**config.mk**
```make
export PLATFORM = ihp-sg13g2
export DESIGN_NAME = seq_match_engine
export DESIGN_NICKNAME = d
export VERILOG_FILES = /design/src/rtl/seq_match_engine.sv
export SDC_FILE = /design/constraint.sdc
export NUM_CORES = 1
export LEC_CHECK = 0
export ABC_AREA = 1
export BUFFER_PORTS_ARGS = -buffer_cell sg13g2_buf_1
export CORE_UTILIZATION = 25
export CTS_CLUSTER_SIZE = 6
export DETAILED_ROUTE_END_ITERATION = 10
export HOLD_SLACK_MARGIN = 0.12
export PLACE_DENSITY = 0.41
export SETUP_SLACK_MARGIN = 0.2
export SYNTH_ARGS = -nofsm -noshare
export SYNTH_HDL_FRONTEND = slang
export SYNTH_SLANG_ARGS = --single-unit
export TNS_END_PERCENT = 30
```
**constraint.sdc**
```tcl
create_clock -name clock_50 -period 2.74 [get_ports clock_50]
set_input_delay 0 -clock clock_50 [delete_from_list [all_inputs] [get_ports clock_50]]
set_output_delay 0 -clock clock_50 [all_outputs]
set_load 0.005 [all_outputs]
```
**src/rtl/seq_match_engine.sv**
```systemverilog
// Memory-sequence game core: plays a growing pattern, checks each press live, handles timeout.
// Optional replay-once-per-round support is compiled in with `define SEQ_REPLAY_EN.
module seq_match_engine #(
    parameter int N_BTN     = 4,
    parameter int DEPTH     = 16,
    parameter int TIMEOUT_S = 10,
    localparam int AW       = $clog2(DEPTH),
    localparam int TW       = $clog2(TIMEOUT_S + 1)
) (
    input  logic             clock_50,
    input  logic             reset,
    input  logic             start,
    input  logic [AW:0]      target_rounds,
    input  logic             step_tick,
    input  logic             sec_tick,
    input  logic [N_BTN-1:0] btn,
`ifdef SEQ_REPLAY_EN
    input  logic             replay,
`endif
    output logic [AW-1:0]    pat_addr,
    input  logic [N_BTN-1:0] pat_data,
    output logic [N_BTN-1:0] leds,
    output logic [AW:0]      round,
    output logic [TW-1:0]    time_left,
    output logic             busy,
    output logic             win,
    output logic             fail,
    output logic             fail_timeout
);

    localparam logic [AW:0]   DEPTH_V = (AW + 1)'(DEPTH);
    localparam logic [TW-1:0] TMO_V   = TW'(TIMEOUT_S);

    typedef enum logic [2:0] {
        S_IDLE, S_GAP, S_ON, S_WAIT, S_OK, S_WIN, S_FAIL
    } state_t;

    state_t        state_q, state_d;
    logic [AW-1:0] i_q, i_d, j_q, j_d;
    logic [AW:0]   round_q, round_d, tgt_q, tgt_d;
    logic [TW-1:0] tl_q, tl_d;
    logic          win_q, win_d, fail_q, fail_d, fto_q, fto_d;
    logic          press, hit;
`ifdef SEQ_REPLAY_EN
    logic          rp_q, rp_d;
`endif

    assign press = (btn != '0);
    // A press only counts as correct when exactly one button matches the ROM entry.
    assign hit   = press && $onehot(btn) && (btn == pat_data);

    always_comb begin
        state_d = state_q;
        i_d     = i_q;
        j_d     = j_q;
        round_d = round_q;
        tgt_d   = tgt_q;
        tl_d    = tl_q;
        win_d   = win_q;
        fail_d  = fail_q;
        fto_d   = fto_q;
`ifdef SEQ_REPLAY_EN
        rp_d    = rp_q;
`endif
        case (state_q)
            S_IDLE, S_WIN, S_FAIL: begin
                if (start) begin
                    state_d = S_GAP;
                    round_d = '0;
                    i_d     = '0;
                    win_d   = 1'b0;
                    fail_d  = 1'b0;
                    fto_d   = 1'b0;
                    tgt_d   = (target_rounds == '0 || target_rounds > DEPTH_V) ? DEPTH_V : target_rounds;
`ifdef SEQ_REPLAY_EN
                    rp_d    = 1'b1;
`endif
                end
            end
            S_GAP: if (step_tick) state_d = S_ON;
            S_ON: begin
                if (step_tick) begin
                    if ({1'b0, i_q} == round_q) begin
                        state_d = S_WAIT;
                        j_d     = '0;
                        tl_d    = TMO_V;
                    end else begin
                        i_d     = i_q + 1'b1;
                        state_d = S_GAP;
                    end
                end
            end
            S_WAIT: begin
                // A press in the same cycle as sec_tick wins; the tick is dropped.
                if (press) begin
                    if (!hit) begin
                        state_d = S_FAIL;
                        fail_d  = 1'b1;
                    end else if ({1'b0, j_q} == round_q) begin
                        state_d = S_OK;
                    end else begin
                        j_d  = j_q + 1'b1;
                        tl_d = TMO_V;
                    end
`ifdef SEQ_REPLAY_EN
                end else if (replay && rp_q && j_q == '0) begin
                    state_d = S_GAP;
                    i_d     = '0;
                    rp_d    = 1'b0;
`endif
                end else if (sec_tick && tl_q != '0) begin
                    tl_d = tl_q - 1'b1;
                    if (tl_q == TW'(1)) begin
                        state_d = S_FAIL;
                        fail_d  = 1'b1;
                        fto_d   = 1'b1;
                    end
                end
            end
            S_OK: begin
                round_d = round_q + 1'b1;
`ifdef SEQ_REPLAY_EN
                rp_d    = 1'b1;
`endif
                if ((round_q + 1'b1) == tgt_q) begin
                    state_d = S_WIN;
                    win_d   = 1'b1;
                end else begin
                    i_d     = '0;
                    state_d = S_GAP;
                end
            end
            default: state_d = S_IDLE;
        endcase
    end

    always_ff @(posedge clock_50) begin
        if (reset) begin
            state_q <= S_IDLE;
            i_q     <= '0;
            j_q     <= '0;
            round_q <= '0;
            tgt_q   <= '0;
            tl_q    <= '0;
            win_q   <= 1'b0;
            fail_q  <= 1'b0;
            fto_q   <= 1'b0;
`ifdef SEQ_REPLAY_EN
            rp_q    <= 1'b0;
`endif
        end else begin
            state_q <= state_d;
            i_q     <= i_d;
            j_q     <= j_d;
            round_q <= round_d;
            tgt_q   <= tgt_d;
            tl_q    <= tl_d;
            win_q   <= win_d;
            fail_q  <= fail_d;
            fto_q   <= fto_d;
`ifdef SEQ_REPLAY_EN
            rp_q    <= rp_d;
`endif
        end
    end

    // ROM is combinational, so address and LEDs follow the registered state directly.
    assign pat_addr     = (state_q == S_WAIT) ? j_q : i_q;
    assign leds         = (state_q == S_ON) ? pat_data : '0;
    assign busy         = (state_q == S_GAP) || (state_q == S_ON) ||
                          (state_q == S_WAIT) || (state_q == S_OK);
    assign round        = round_q;
    assign time_left    = tl_q;
    assign win          = win_q;
    assign fail         = fail_q;
    assign fail_timeout = fto_q;

endmodule

```
* Word level (Yosys, flattened, before mapping)
Index checks and enable logic that the tools add are counted.
Widths: inputs -> output; s select.
** Word-level totals
- Flip-flop bits (word level) :: 28
- Input bits :: 18
- Output and inout bits :: 21
** Cells by class
- Add/sub/neg operators :: 7
- Order comparisons :: 1
- Equality and inequality tests :: 31
- Multiplexer cells :: 44
- Reduce and logical (&&, ||, !) cells :: 25
** Operator list (number)
- $mux 4 :: 17
- $mux 3 :: 9
- $ne 2x2->1 const B :: 13
- $reduce_and 6->1 :: 3
- $pmux 4 s2 :: 2
- $ne 3x3->1 const B :: 5
- $pmux 3 s5 :: 1
- $reduce_and 5->1 :: 3
- $pmux 4 s3 :: 1
- $eq 4x5->1 :: 2
- $mux 5 :: 2
- $pmux 5 s2 :: 1
- $eq 3x3->1 const B :: 3
- $add 4x1->4 const B :: 2
- $reduce_bool 4->1 :: 2
- $mux 1 :: 7
- $eq 3x1->1 const B :: 2
- $eq 3x2->1 const B :: 2
- $pmux 1 s2 :: 3
- $reduce_bool 2->1 :: 3
- $add 5x1->5 const B :: 1
- $eq 5x5->1 :: 1
- $gt 5x5->1 const B :: 1
- $logic_not 5->1 :: 1
- other kinds (14) :: 21

* Logic depth before layout (Yosys ltp)
Gate-level depths: netlist of the first run.
- Depth in word-level cells :: 8
- Gate-level depth with buffers :: 13
- Gate-level depth less buffers :: 12

* Worst setup path before layout of the first run
No wires, ideal clock.
- Path kind :: register to register
- Start point :: register round_q[1], in the netlist round[1]
- End point :: register i_q[0]
- Arrival time :: 0.996 ns
- Data required time :: 2.621 ns
- Path slack :: 1.625 ns
- Cell stages (with the launch flop) :: 13
- Path through :: dfrbpq_1 -> buf_8 -> nand3_1 -> nand2b_1 -> nand2_2 -> nand2_2 -> nand2_2 -> nor2_2 -> nand3_1 -> nand2_2 -> nand2_1 -> nand2_1 -> nor2_1
** On the way
- Cells in the longest elaborated chain, start to end :: 4
** Ends and longest elaborated chain
- start, declared :: line 40 : logic [AW:0] round_q, round_d, tgt_q, tgt_d;
- start signal, assigned :: line 155 : round_q <= round_d;
- $add 5x1->5 :: line 125 : if ((round_q + 1'b1) == tgt_q) begin
- $eq 5x5->1 :: line 125
- $ne 2x2->1 (no source line)
- $reduce_and 5->1 (no source line) *
- end signal, assigned :: line 153 : i_q <= i_d;
- end, declared :: line 39 : logic [AW-1:0] i_q, i_d, j_q, j_d;
Mark *: on every way between the ends. The rest lies on a longest branch, timed or not.
A chain may end at the register's enable or synchronous reset.

* Final worst setup path of the first run
- Start point :: register state_q[0]
- End point :: register tgt_q[2]
** On the way
- Cells in the longest elaborated chain, start to end :: 3
** Ends and longest elaborated chain
- start, declared :: line 38 : state_t state_q, state_d;
- start signal, assigned :: line 152 : state_q <= state_d;
- $eq 3x3->1 or $logic_not 3->1 (tied branches) :: line 65 : case (state_q)
- $reduce_or 3->1 * :: line 65
- $reduce_and 2->1 (no source line) *
- end signal, assigned :: line 156 : tgt_q <= tgt_d;
- end, declared :: line 40
Marks and branches as above.

==> results of run 1 <==
## metrics by stage
step	power, uW	setup WS, ns	util (%)	std cells
after detailed placement	1730	1.35	28.4	377
after global routing	2100	1.09	30.1	393
after floorplan	1500	1.62	-	339
final	1910	1.27	30.1	393
after CTS	1940	1.26	30.1	393
after global placement	1750	1.35	28.4	377
## worst paths after layout
check | startpoint | slack, ns | cells after the start | to
hold reg to reg | fail | 0.29 | 2 | fail
setup reg to reg | state_q[0] | 1.27 | 8 | tgt_q[2]
hold / removal | btn[1] | 0.17 | 6 | fail_timeout
setup / recovery | state_q[0] | 1.27 | 8 | tgt_q[2]
## cell usage after synthesis, drive strengths merged
cell / number
nor4: 1
o21ai: 17
a21oi: 35
xnor2: 9
nor2: 35
tiehi: 1
nor3: 13
nand3: 22
inv: 43
nand2: 79
xor2: 2
nand3b: 2
buf: 6
dfrbpq: 28
nor2b: 8
nand2b: 3
nand4: 4
and2: 4
## worst register-to-register path, stage delays in order, from the launching register on
cell           delay [ns]
dfrbpq_1             0.26
xnor2_1              0.14
nand2_1              0.07
nand3b_1             0.07
and2_1               0.14
nand2_2              0.14
a21oi_1              0.10
dlygate4sd3_1        0.39
nor3_1               0.03
## cell type report
cell class	count	share of cell area, %
clock buffer	5	1.63
inverter	43	5.38
multi-input combinational	234	46.4
sequential	28	30.8
tie	28	4.56
timing repair buffer	55	11.2
## cell families after synthesis
family	count (synthesis)	share of synthesized area (%)
AOI/OAI and AO/OA	52	12.8
xor gates and xnor gates	11	4.25
buffers and inverters	49	8.39
DFF	28	36.5
other	1	0.193
and+or+nand+nor	171	37.9
## sequential cells by signal, summed over array words and instances, names as in the netlist
signal        cells
round             5
time_left         4
state_q           3
tgt_q             5
fail_timeout      1
j_q               4
i_q               4
win               1
fail              1
## power breakdown
part / switching (uW) / total (uW) / internal, uW
clock network: 90.0 / 158 / 67.8
registers: 108 / 853 / 745
logic: 518 / 898 / 380
total: 716 / 1910 / 1190
## per-layer routing
layer,global-route usage (%),vias up
Metal5,0,-
Metal4,0.110,0
Metal3,7.71,29
Metal2,11.1,892
Metal1,-,1156
## repair_timing
item                      CTS  global route
hold endpoints to repair    8             0
setup buffers               0             0
hold buffers               11             0
==> results by group, run 1 <==
Die
  • Starting Density: 25.4%
  • I/O pin cnt: 39
  • Die Height: 158 um
  • # rows: 32
  • Tap cells: 0
  • Die width: 158 um
  • Core Area: 0.0148 mm2
  • Full die area: 0.0249 mm2

Yosys
  • Cells after synthesis: 312
  • Yosys cell types: 24
  • Sequential share of the synthesized area: 36.5%
  • Area contributors post-synth: dfrbpq_1 36%, nand2_1 13%, a21oi_1 8.0%
  • Leading area contributor after synthesis: dfrbpq_1
  • Share of the synthesized area in the top cell type: 36.5%
  • Synthesized area: 0.00376 mm2
  • Syn Area/Cell: 12.1 um2
  • Synth warnings: 1
  • FF+latch count, synth: 28

Pwr
  • Maximum vdd drop: 4.39 mV
  • Pwr Density: 429 mW/mm2
  • Leakage power total: 0.653 uW

GRT
  • Initial antenna violation count: 0
  • Largest net degree at the start of global routing: 9
  • Total grt overflow: 0
  • Vias in the first global route: 2110
  • Global-route usage over all layers: 4.63%
  • Global-route wire length before repair: 13.1 mm

Routing
  • Routed WL: 8.12 mm
  • Post-route ant nets: 0
  • Average routed wire per standard cell: 20.7 um
  • Initial DRC count: 88
  • Via density: 5.28
  • Routed wl Metal4: 144 um
  • Post-route DRC: 0
  • WL Metal2: 4.24 mm
  • Metal3 wire len: 3.73 mm
  • Pre-antenna DRT Iters: 4
  • DR top layer: Metal4
  • Vias: 2077

Worst setup path
  • CP top delay family: simple AND/OR/NAND/NOR gates
  • CP Class: flip-flop to flip-flop
  • Buf/Inv on CP: 1
  • Startpoint Class: flip-flop
  • Crit path capture type: flip-flop
  • Critical path fanouts, max: 8
  • Slowest stage delay, CP: 0.39 ns
  • Slowest-stage cell, CP: dlygate4sd3_1
  • Worst endpoint required time: 2.82 ns
  • Cell chain of the critical path: xnor2_1 -> nand2_1 -> nand3b_1 -> and2_1 -> nand2_2 -> a21oi_1 -> dlygate4sd3_1 -> nor3_1
  • Arr. time, crit path: 1.55 ns

Final layout
  • Multi-input logic area: 0.00207 mm2
  • Sequential cell area: 0.00137 mm2
  • Fraction of layout cells with a size suffix above 1: 6.87%
  • Most common cell after layout, fill and taps aside: nand2_1
  • Fill cell count: 1048
  • Finished Cell Area: 0.00445 mm2
  • Most frequent cells in the layout: 67 x nand2_1, 44 x buf_1, 40 x inv_1, 33 x a21oi_1, 31 x nor2_1
  • Ant diodes: 0
  • Nets: 413
  • Area grow syn2layout: 18.4%

STA
  • Slew @ Worst Pin: 0.209 ns
  • Final hold viol count: 0
  • Smallest hold slack: 0.173 ns
  • Max Transition Viols Final: 0
  • Setup_tns: 0 ns
  • Crit path time final: 1.47 ns
  • RSZ-0062 raised after global routing: false
  • Endpoints failing setup: 0
  • Slew Limit Headroom: 91.7%
  • Max-fanout violation count: 0
  • Final period utilization: 53.7%
  • Layout Skew: 0.00682 ns
  • Max Clk Rate: 680 MHz

Clock network
  • Htree depth: 2
  • CTS Buffer Depth: 2
  • Skew-Pair Late Insertion Delay: 0.20 ns
  • CTS tree: done
  • Sink Count: 28
  • Root Driver: buf_4
  • CTS resizes: 0
  • Num CTS Buffers: 5
  • Clk slew on worst S/H paths: 0.06 ns

Placement
  • Post-DP Area: 0.00420 mm2
  • Post-DP HPWL: 6.75 mm
  • # port buffers: 38
  • GP Congestion: 0.506

Min path
  • Hold crit path type: input port to flip-flop

Job
  • Max Cap Violations: 0

Outcome
  • Outcome: finished, final reports clean
Power figures use the tool's default switching activity.
==> run 2, diff against run 1 <==
- PLACE_DENSITY: 0.41 -> 0.43
- clock period: 2.74 -> 1.3 ns (I/O delays scaled with it)
==> results by group, run 2 (same netlist as run 1, synthesis figures left out) <==
Pwr
  • Leakage power total: 0.608 uW (-6.9%)
  • Maximum vdd drop: 17.3 mV (+300%)
  • Pwr Density: 919 mW/mm2 (+110%)

Clock network
  • CTS tree: done
  • Sink Count: 28 (unchanged)
  • Htree depth: 2 (unchanged)
  • Root Driver: buf_4
  • Skew-Pair Late Insertion Delay: 0.21 ns (about the same)
  • Clk slew on worst S/H paths: 0.06 ns (about the same)
  • Num CTS Buffers: 5 (unchanged)
  • CTS Buffer Depth: 2 (unchanged)

Worst setup path
  • CP top delay family: simple AND/OR/NAND/NOR gates
  • Arr. time, crit path: 1.32 ns (-0.23 ns)
  • Worst endpoint required time: 1.38 ns (-1.44 ns)
  • Buf/Inv on CP: 2 (+1)
  • CP Class: flip-flop to flip-flop
  • Slowest-stage cell, CP: dfrbpq_2
  • Cell chain of the critical path: buf_2 -> xnor2_1 -> nand2_1 -> nand3b_1 -> buf_1 -> o21ai_1 -> a21oi_2 -> nand2_2 -> nand2_2 -> nand2_2 -> nor2_1
  • Critical path fanouts, max: 6 (-2)
  • CP dominant cell by count: nand2_2
  • Slowest stage delay, CP: 0.23 ns (-0.16 ns)
  • Crit path capture type: flip-flop
  • Startpoint Class: flip-flop

STA
  • Final period utilization: 95.8% (+42 points)
  • Crit path time final: 1.25 ns (-0.225 ns)
  • Setup_tns: 0 ns (unchanged)
  • Endpoints failing setup: 0 (unchanged)
  • Layout Skew: 0.0109 ns (+0.00404 ns)
  • Slew Limit Headroom: 90.1% (-1.5 points)
  • Max-fanout violation count: 0 (unchanged)
  • Max Clk Rate: 803 MHz (+18%)
  • RSZ-0062 raised after global routing: true
  • Slew @ Worst Pin: 0.248 ns (+0.0388 ns)
  • PnR worst setup slack: 0.0543 ns (-1.22 ns)
  • Max Transition Viols Final: 0 (unchanged)
  • Final hold viol count: 0 (unchanged)
  • Smallest hold slack: 0.129 ns (-0.0439 ns)

Final layout
  • Area grow syn2layout: 37.0%
  • Post-Route Utilization: 34.8% (+4.7 points)
  • Sequential cell area: 0.00138 mm2 (+0.93%)
  • Fill cell count: 1062 (+1.3%)
  • Multi-input logic area: 0.00217 mm2 (+5.1%)
  • Nets: 482 (+17%)
  • Most frequent cells in the layout: 97 x buf_1, 55 x nand2_1, 36 x inv_1, 28 x a21oi_1, 28 x tiehi
  • Most common cell after layout, fill and taps aside: buf_1
  • Ant diodes: 0 (unchanged)
  • Fraction of layout cells with a size suffix above 1: 18.9% (+12 points)

Routing
  • Routed WL: 9.04 mm (+11%)
  • Via density: 5.02 (-5.1%)
  • Pre-antenna DRT Iters: 4 (unchanged)
  • Post-route DRC: 0 (unchanged)
  • Post-route ant nets: 0 (unchanged)
  • Average routed wire per standard cell: 19.4 um (-5.9%)
  • Initial DRC count: 102 (+16%)
  • Vias: 2332 (+12%)

Die
  • I/O pin cnt: 39 (unchanged)
  • Die width: 158 um (unchanged)
  • Tap cells: 0 (unchanged)
  • Full die area: 0.0249 mm2 (unchanged)
  • Die Height: 158 um (unchanged)
  • Starting Density: 25.4% (unchanged)
  • Core Area: 0.0148 mm2 (unchanged)
  • # rows: 32 (unchanged)

GRT
  • Vias in the first global route: 2399 (+14%)
  • Global-route usage over all layers: 5.01% (+0.38 points)
  • Largest net degree at the start of global routing: 9 (unchanged)
  • Initial antenna violation count: 0 (unchanged)
  • Global-route wire length before repair: 14.2 mm (+8.9%)
  • Total grt overflow: 0 (unchanged)

Placement
  • GP Congestion: 0.470 (-7.2%)
  • # port buffers: 38 (unchanged)
  • Dpl ws: 0.0218 ns (-1.33 ns)
  • Post-DP HPWL: 7.00 mm (+3.7%)

Outcome
  • Outcome: finished, final reports clean

Job
  • Max Cap Violations: 0 (unchanged)

Min path
  • Hold crit path type: input port to flip-flop
[run 2: changes by cell type in the layout (fill, tap and decap cells not counted), sizes merged]
cell | previous run | this run
buf | 49 | 125
dlygate4sd3 | 11 | 7
[run 2: final timing paths]
kind                            startpoint       end  slack (ns)  cells past startpoint
worst max register to register  state_q[1]    i_q[0]        0.05                     11
worst min register to register        fail      fail        0.30                      2
worst min-delay path                 reset  tgt_q[4]        0.13                      3
worst max-delay path            state_q[1]    i_q[0]        0.05                     11
[run 2: where the power goes]
group | internal (uW) | switching [uW]
registers | 1580 | 195
logic | 1160 | 1410
clock network | 169 | 212
total | 2920 | 1820
[run 2: worst reg2reg max path, stage delays in order, from the launching register on]
cell and delay (ns):
dfrbpq_2 0.23, buf_2 0.10, xnor2_1 0.09, nand2_1 0.07
nand3b_1 0.05, buf_1 0.09, o21ai_1 0.11, a21oi_2 0.10
nand2_2 0.12, nand2_2 0.05, nand2_2 0.04, nor2_1 0.06
[run 2: per-layer routing]
metal / wire length, um / vias up / global-route usage (%)
Metal1: - / 1300 / -
Metal4: 210 / 0 / 0.0736
Metal5: 0 / - / 0
Metal2: 4860 / 1004 / 12.3
Metal3: 3960 / 28 / 8.14
[run 2: metrics by stage]
step	instances	power (uW)	area, um2
6_report	465	4740	5150
5_1_grt	465	5140	5150
4_1_cts	446	4430	4870
3_5_place_dp	411	3830	4470
3_3_place_gp	411	3850	4470
2_1_floorplan	339	3160	3960
[run 2: final cells by class]
class / instances / area share [%]
timing repair buffer: 124 / 20.3
inverter: 43 / 4.93
tie: 28 / 3.94
clock buffer: 8 / 1.83
sequential: 28 / 26.9
multi-input combinational: 234 / 42.1
[run 2: timing repair]
item	CTS	global route
setup buffers	20	19
pin swaps	10	25
resized for setup	14	45
hold buffers	7	0
hold endpoints to repair	7	0
setup endpoints to repair	31	33
==> run 3, diff against run 2 <==
--- a/constraint.sdc
+++ b/constraint.sdc
@@ -3,2 +3,2 @@
 set_output_delay 0 -clock clock_50 [all_outputs]
-set_load 0.005 [all_outputs]
+set_load 0.02 [all_outputs]
==> results by group, run 3 (same netlist as run 1, synthesis figures left out) <==
Outcome
  • Outcome: finished, final reports clean

Job
  • Max Cap Violations: 0 (unchanged)

Worst setup path
  • R2R Path Start: round[2]
  • CP Class: flip-flop to flip-flop
  • CP endpoint: state_q[2]
  • R2R Setup Slk: 0.08 ns (+0.03 ns)
  • Setup crit start: round[2]
  • Critical path fanouts, max: 5 (-1)
  • Worst Reg2Reg Path Length in Cells: 11 (unchanged)
  • Crit path capture type: flip-flop
  • Worst endpoint required time: 1.38 ns (about the same)
  • Arr. time, crit path: 1.29 ns (-0.03 ns)
  • Startpoint Class: flip-flop
  • Worst r2r dst: state_q[2]

Routing
  • Average routed wire per standard cell: 19.3 um (-0.50%)
  • Via density: 5.05 (+0.66%)
  • Post-route ant nets: 0 (unchanged)
  • Routed WL: 8.86 mm (-2.0%)
  • Initial DRC count: 75 (-26%)
  • WL Metal2: 4.74 mm (-2.5%)
  • Metal3 wire len: 3.93 mm (-0.86%)
  • Vias: 2312 (-0.86%)
  • Pre-antenna DRT Iters: 4 (unchanged)
  • Post-route DRC: 0 (unchanged)
  • Routed wl Metal4: 173 um (-18%)

Clock network
  • Root Driver: buf_4
  • Sink Count: 28 (unchanged)
  • Clk slew on worst S/H paths: 0.05 ns (about the same)
  • CTS Buffer Depth: 2 (unchanged)
  • Htree depth: 2 (unchanged)
  • CTS tree: done
  • Skew-Pair Late Insertion Delay: 0.20 ns (about the same)
  • Num CTS Buffers: 5 (unchanged)

STA
  • Max Clk Rate: 823 MHz (+2.5%)
  • Final period utilization: 93.5% (-2.3 points)
  • Max-fanout violation count: 0 (unchanged)
  • Endpoints failing setup: 0 (unchanged)
  • Layout Skew: 0.00506 ns (-0.00580 ns)
  • Crit path time final: 1.22 ns (-0.0300 ns)
  • Smallest hold slack: 0.138 ns (+0.00836 ns)
  • Slew Limit Headroom: 91.8% (+1.7 points)
  • Slew @ Worst Pin: 0.207 ns (-0.0415 ns)
  • Max Transition Viols Final: 0 (unchanged)
  • Final hold viol count: 0 (unchanged)
  • PnR worst setup slack: 0.0843 ns (+0.0300 ns)
  • RSZ-0062 raised after global routing: true

GRT
  • Global-route wire length before repair: 14.2 mm (-0.25%)
  • Largest net degree at the start of global routing: 9 (unchanged)
  • Total grt overflow: 0 (unchanged)
  • Global-route usage over all layers: 4.93% (-0.077 points)
  • Vias in the first global route: 2376 (-0.96%)
  • Initial antenna violation count: 0 (unchanged)

Pwr
  • Switching share of power: 39.6% (+1.2 points)
  • Power Total: 4930 uW (+4.0%)
  • Logic gate share of total power: 56.3% (+1.9 points)
  • Clk network pwr share: 7.5% (-0.6 points)
  • P_int: 2980 uW (+2.1%)
  • Leakage power total: 0.614 uW (+0.90%)
  • Sw power: 1950 uW (+7.2%)
  • Maximum vdd drop: 14.4 mV (-17%)
  • Pwr Density: 945 mW/mm2 (+2.8%)
  • Flop pwr share: 36.2% (-1.3 points)

Die
  • I/O pin cnt: 39 (unchanged)
  • Starting Density: 25.4% (unchanged)
  • Die Height: 158 um (unchanged)
  • Tap cells: 0 (unchanged)
  • Die width: 158 um (unchanged)
  • Full die area: 0.0249 mm2 (unchanged)
  • Core Area: 0.0148 mm2 (unchanged)
  • # rows: 32 (unchanged)

Final layout
  • Most frequent cells in the layout: 90 x buf_1, 50 x nand2_1, 38 x inv_1, 29 x nand2_2
  • Ant diodes: 0 (unchanged)
  • Fill cell count: 1033 (-2.7%)
  • Fraction of layout cells with a size suffix above 1: 19.7% (+0.73 points)
  • Finished Cell Area: 0.00521 mm2 (+1.2%)
  • Most common cell after layout, fill and taps aside: buf_1
  • Nets: 475 (-1.5%)
  • Final non-filler cell total: 458 (-1.5%)
  • Area grow syn2layout: 38.6%

Placement
  • # port buffers: 38 (unchanged)
  • Placed Instances: 402 (-2.2%)
  • Post-DP Area: 0.00439 mm2 (-1.7%)
  • Post-DP HPWL: 6.96 mm (-0.62%)
  • Dpl ws: 0.00711 ns (-0.0147 ns)
  • GP Congestion: 0.470 (about the same)

Min path
  • Hold crit path type: input port to flip-flop
[run 3: cell types whose count changed in the layout (fill, tap and decap cells not counted), sizes merged]
cell         change
dlygate4sd3      +5
buf             -12
[run 3: worst max-delay path: stages (launching register included)]
cell      delay [ns]
dfrbpq_2        0.23
buf_1           0.08
xnor2_1         0.08
nand4_1         0.12
nor2b_1         0.12
buf_1           0.10
buf_1           0.07
buf_2           0.08
nor3_2          0.03
nor2b_1         0.06
nand2_1         0.06
a21oi_1         0.07
[run 3: final cells by class]
class / instances / area, um2 / area share (%)
clock buffer: 8 / 94.3 / 1.81
inverter: 43 / 254 / 4.87
multi-input combinational: 234 / 2220 / 42.5
sequential: 28 / 1380 / 26.5
tie: 28 / 203 / 3.90
timing repair buffer: 117 / 1070 / 20.4
[run 3: through the flow]
| step | util (%) | setup TNS, ns |
|---|---|---|
| floorplan | - | 0 |
| global placement | 29.6 | 0 |
| detailed placement | 29.6 | 0 |
| CTS | 33.6 | 0 |
| global route | 35.2 | -0.159 |
| finish | 35.2 | 0 |
[run 3: timing repair]
| item | 4_1_cts | 5_1_grt |
|---|---|---|
| setup buffers | 26 | 10 |
| hold endpoints to repair | 13 | 0 |
| gates resized for setup | 24 | 43 |
| hold buffers | 12 | 0 |
| pin swaps | 8 | 30 |
| setup endpoints to repair | 32 | 32 |
[run 3: power groups by stage]
stage / sequential [uW] / combinational, uW / clock, uW
final: 1780 / 2780 / 370
after global routing: 1820 / 3100 / 426
after CTS: 1780 / 2370 / 392
after detailed placement: 1810 / 2070 / 0
after global placement: 1810 / 2090 / 0
after floorplan: 1810 / 1470 / 0
[run 3: worst min-delay path by stage]
stage | start | endpoint | slack (ns) | cells after the start
floorplan | pat_data[3] | leds[3] | 0.1 | 1
finish | reset | state_q[2] | 0.14 | 3
global route | reset | j_q[2] | 0.16 | 3
CTS | reset | state_q[2] | 0.14 | 3
global placement | target_rounds[1] | tgt_q[1] | 0.21 | 3
detailed placement | target_rounds[1] | tgt_q[1] | 0.21 | 3
[run 3: routing by layer]
layer	part of all wire (%)	vias to the layer above	GRT usage (%)
Metal4	2.0	2	0
Metal5	0.14	-	0
Metal2	54	986	12.0
Metal3	44	37	8.14
Metal1	-	1287	-
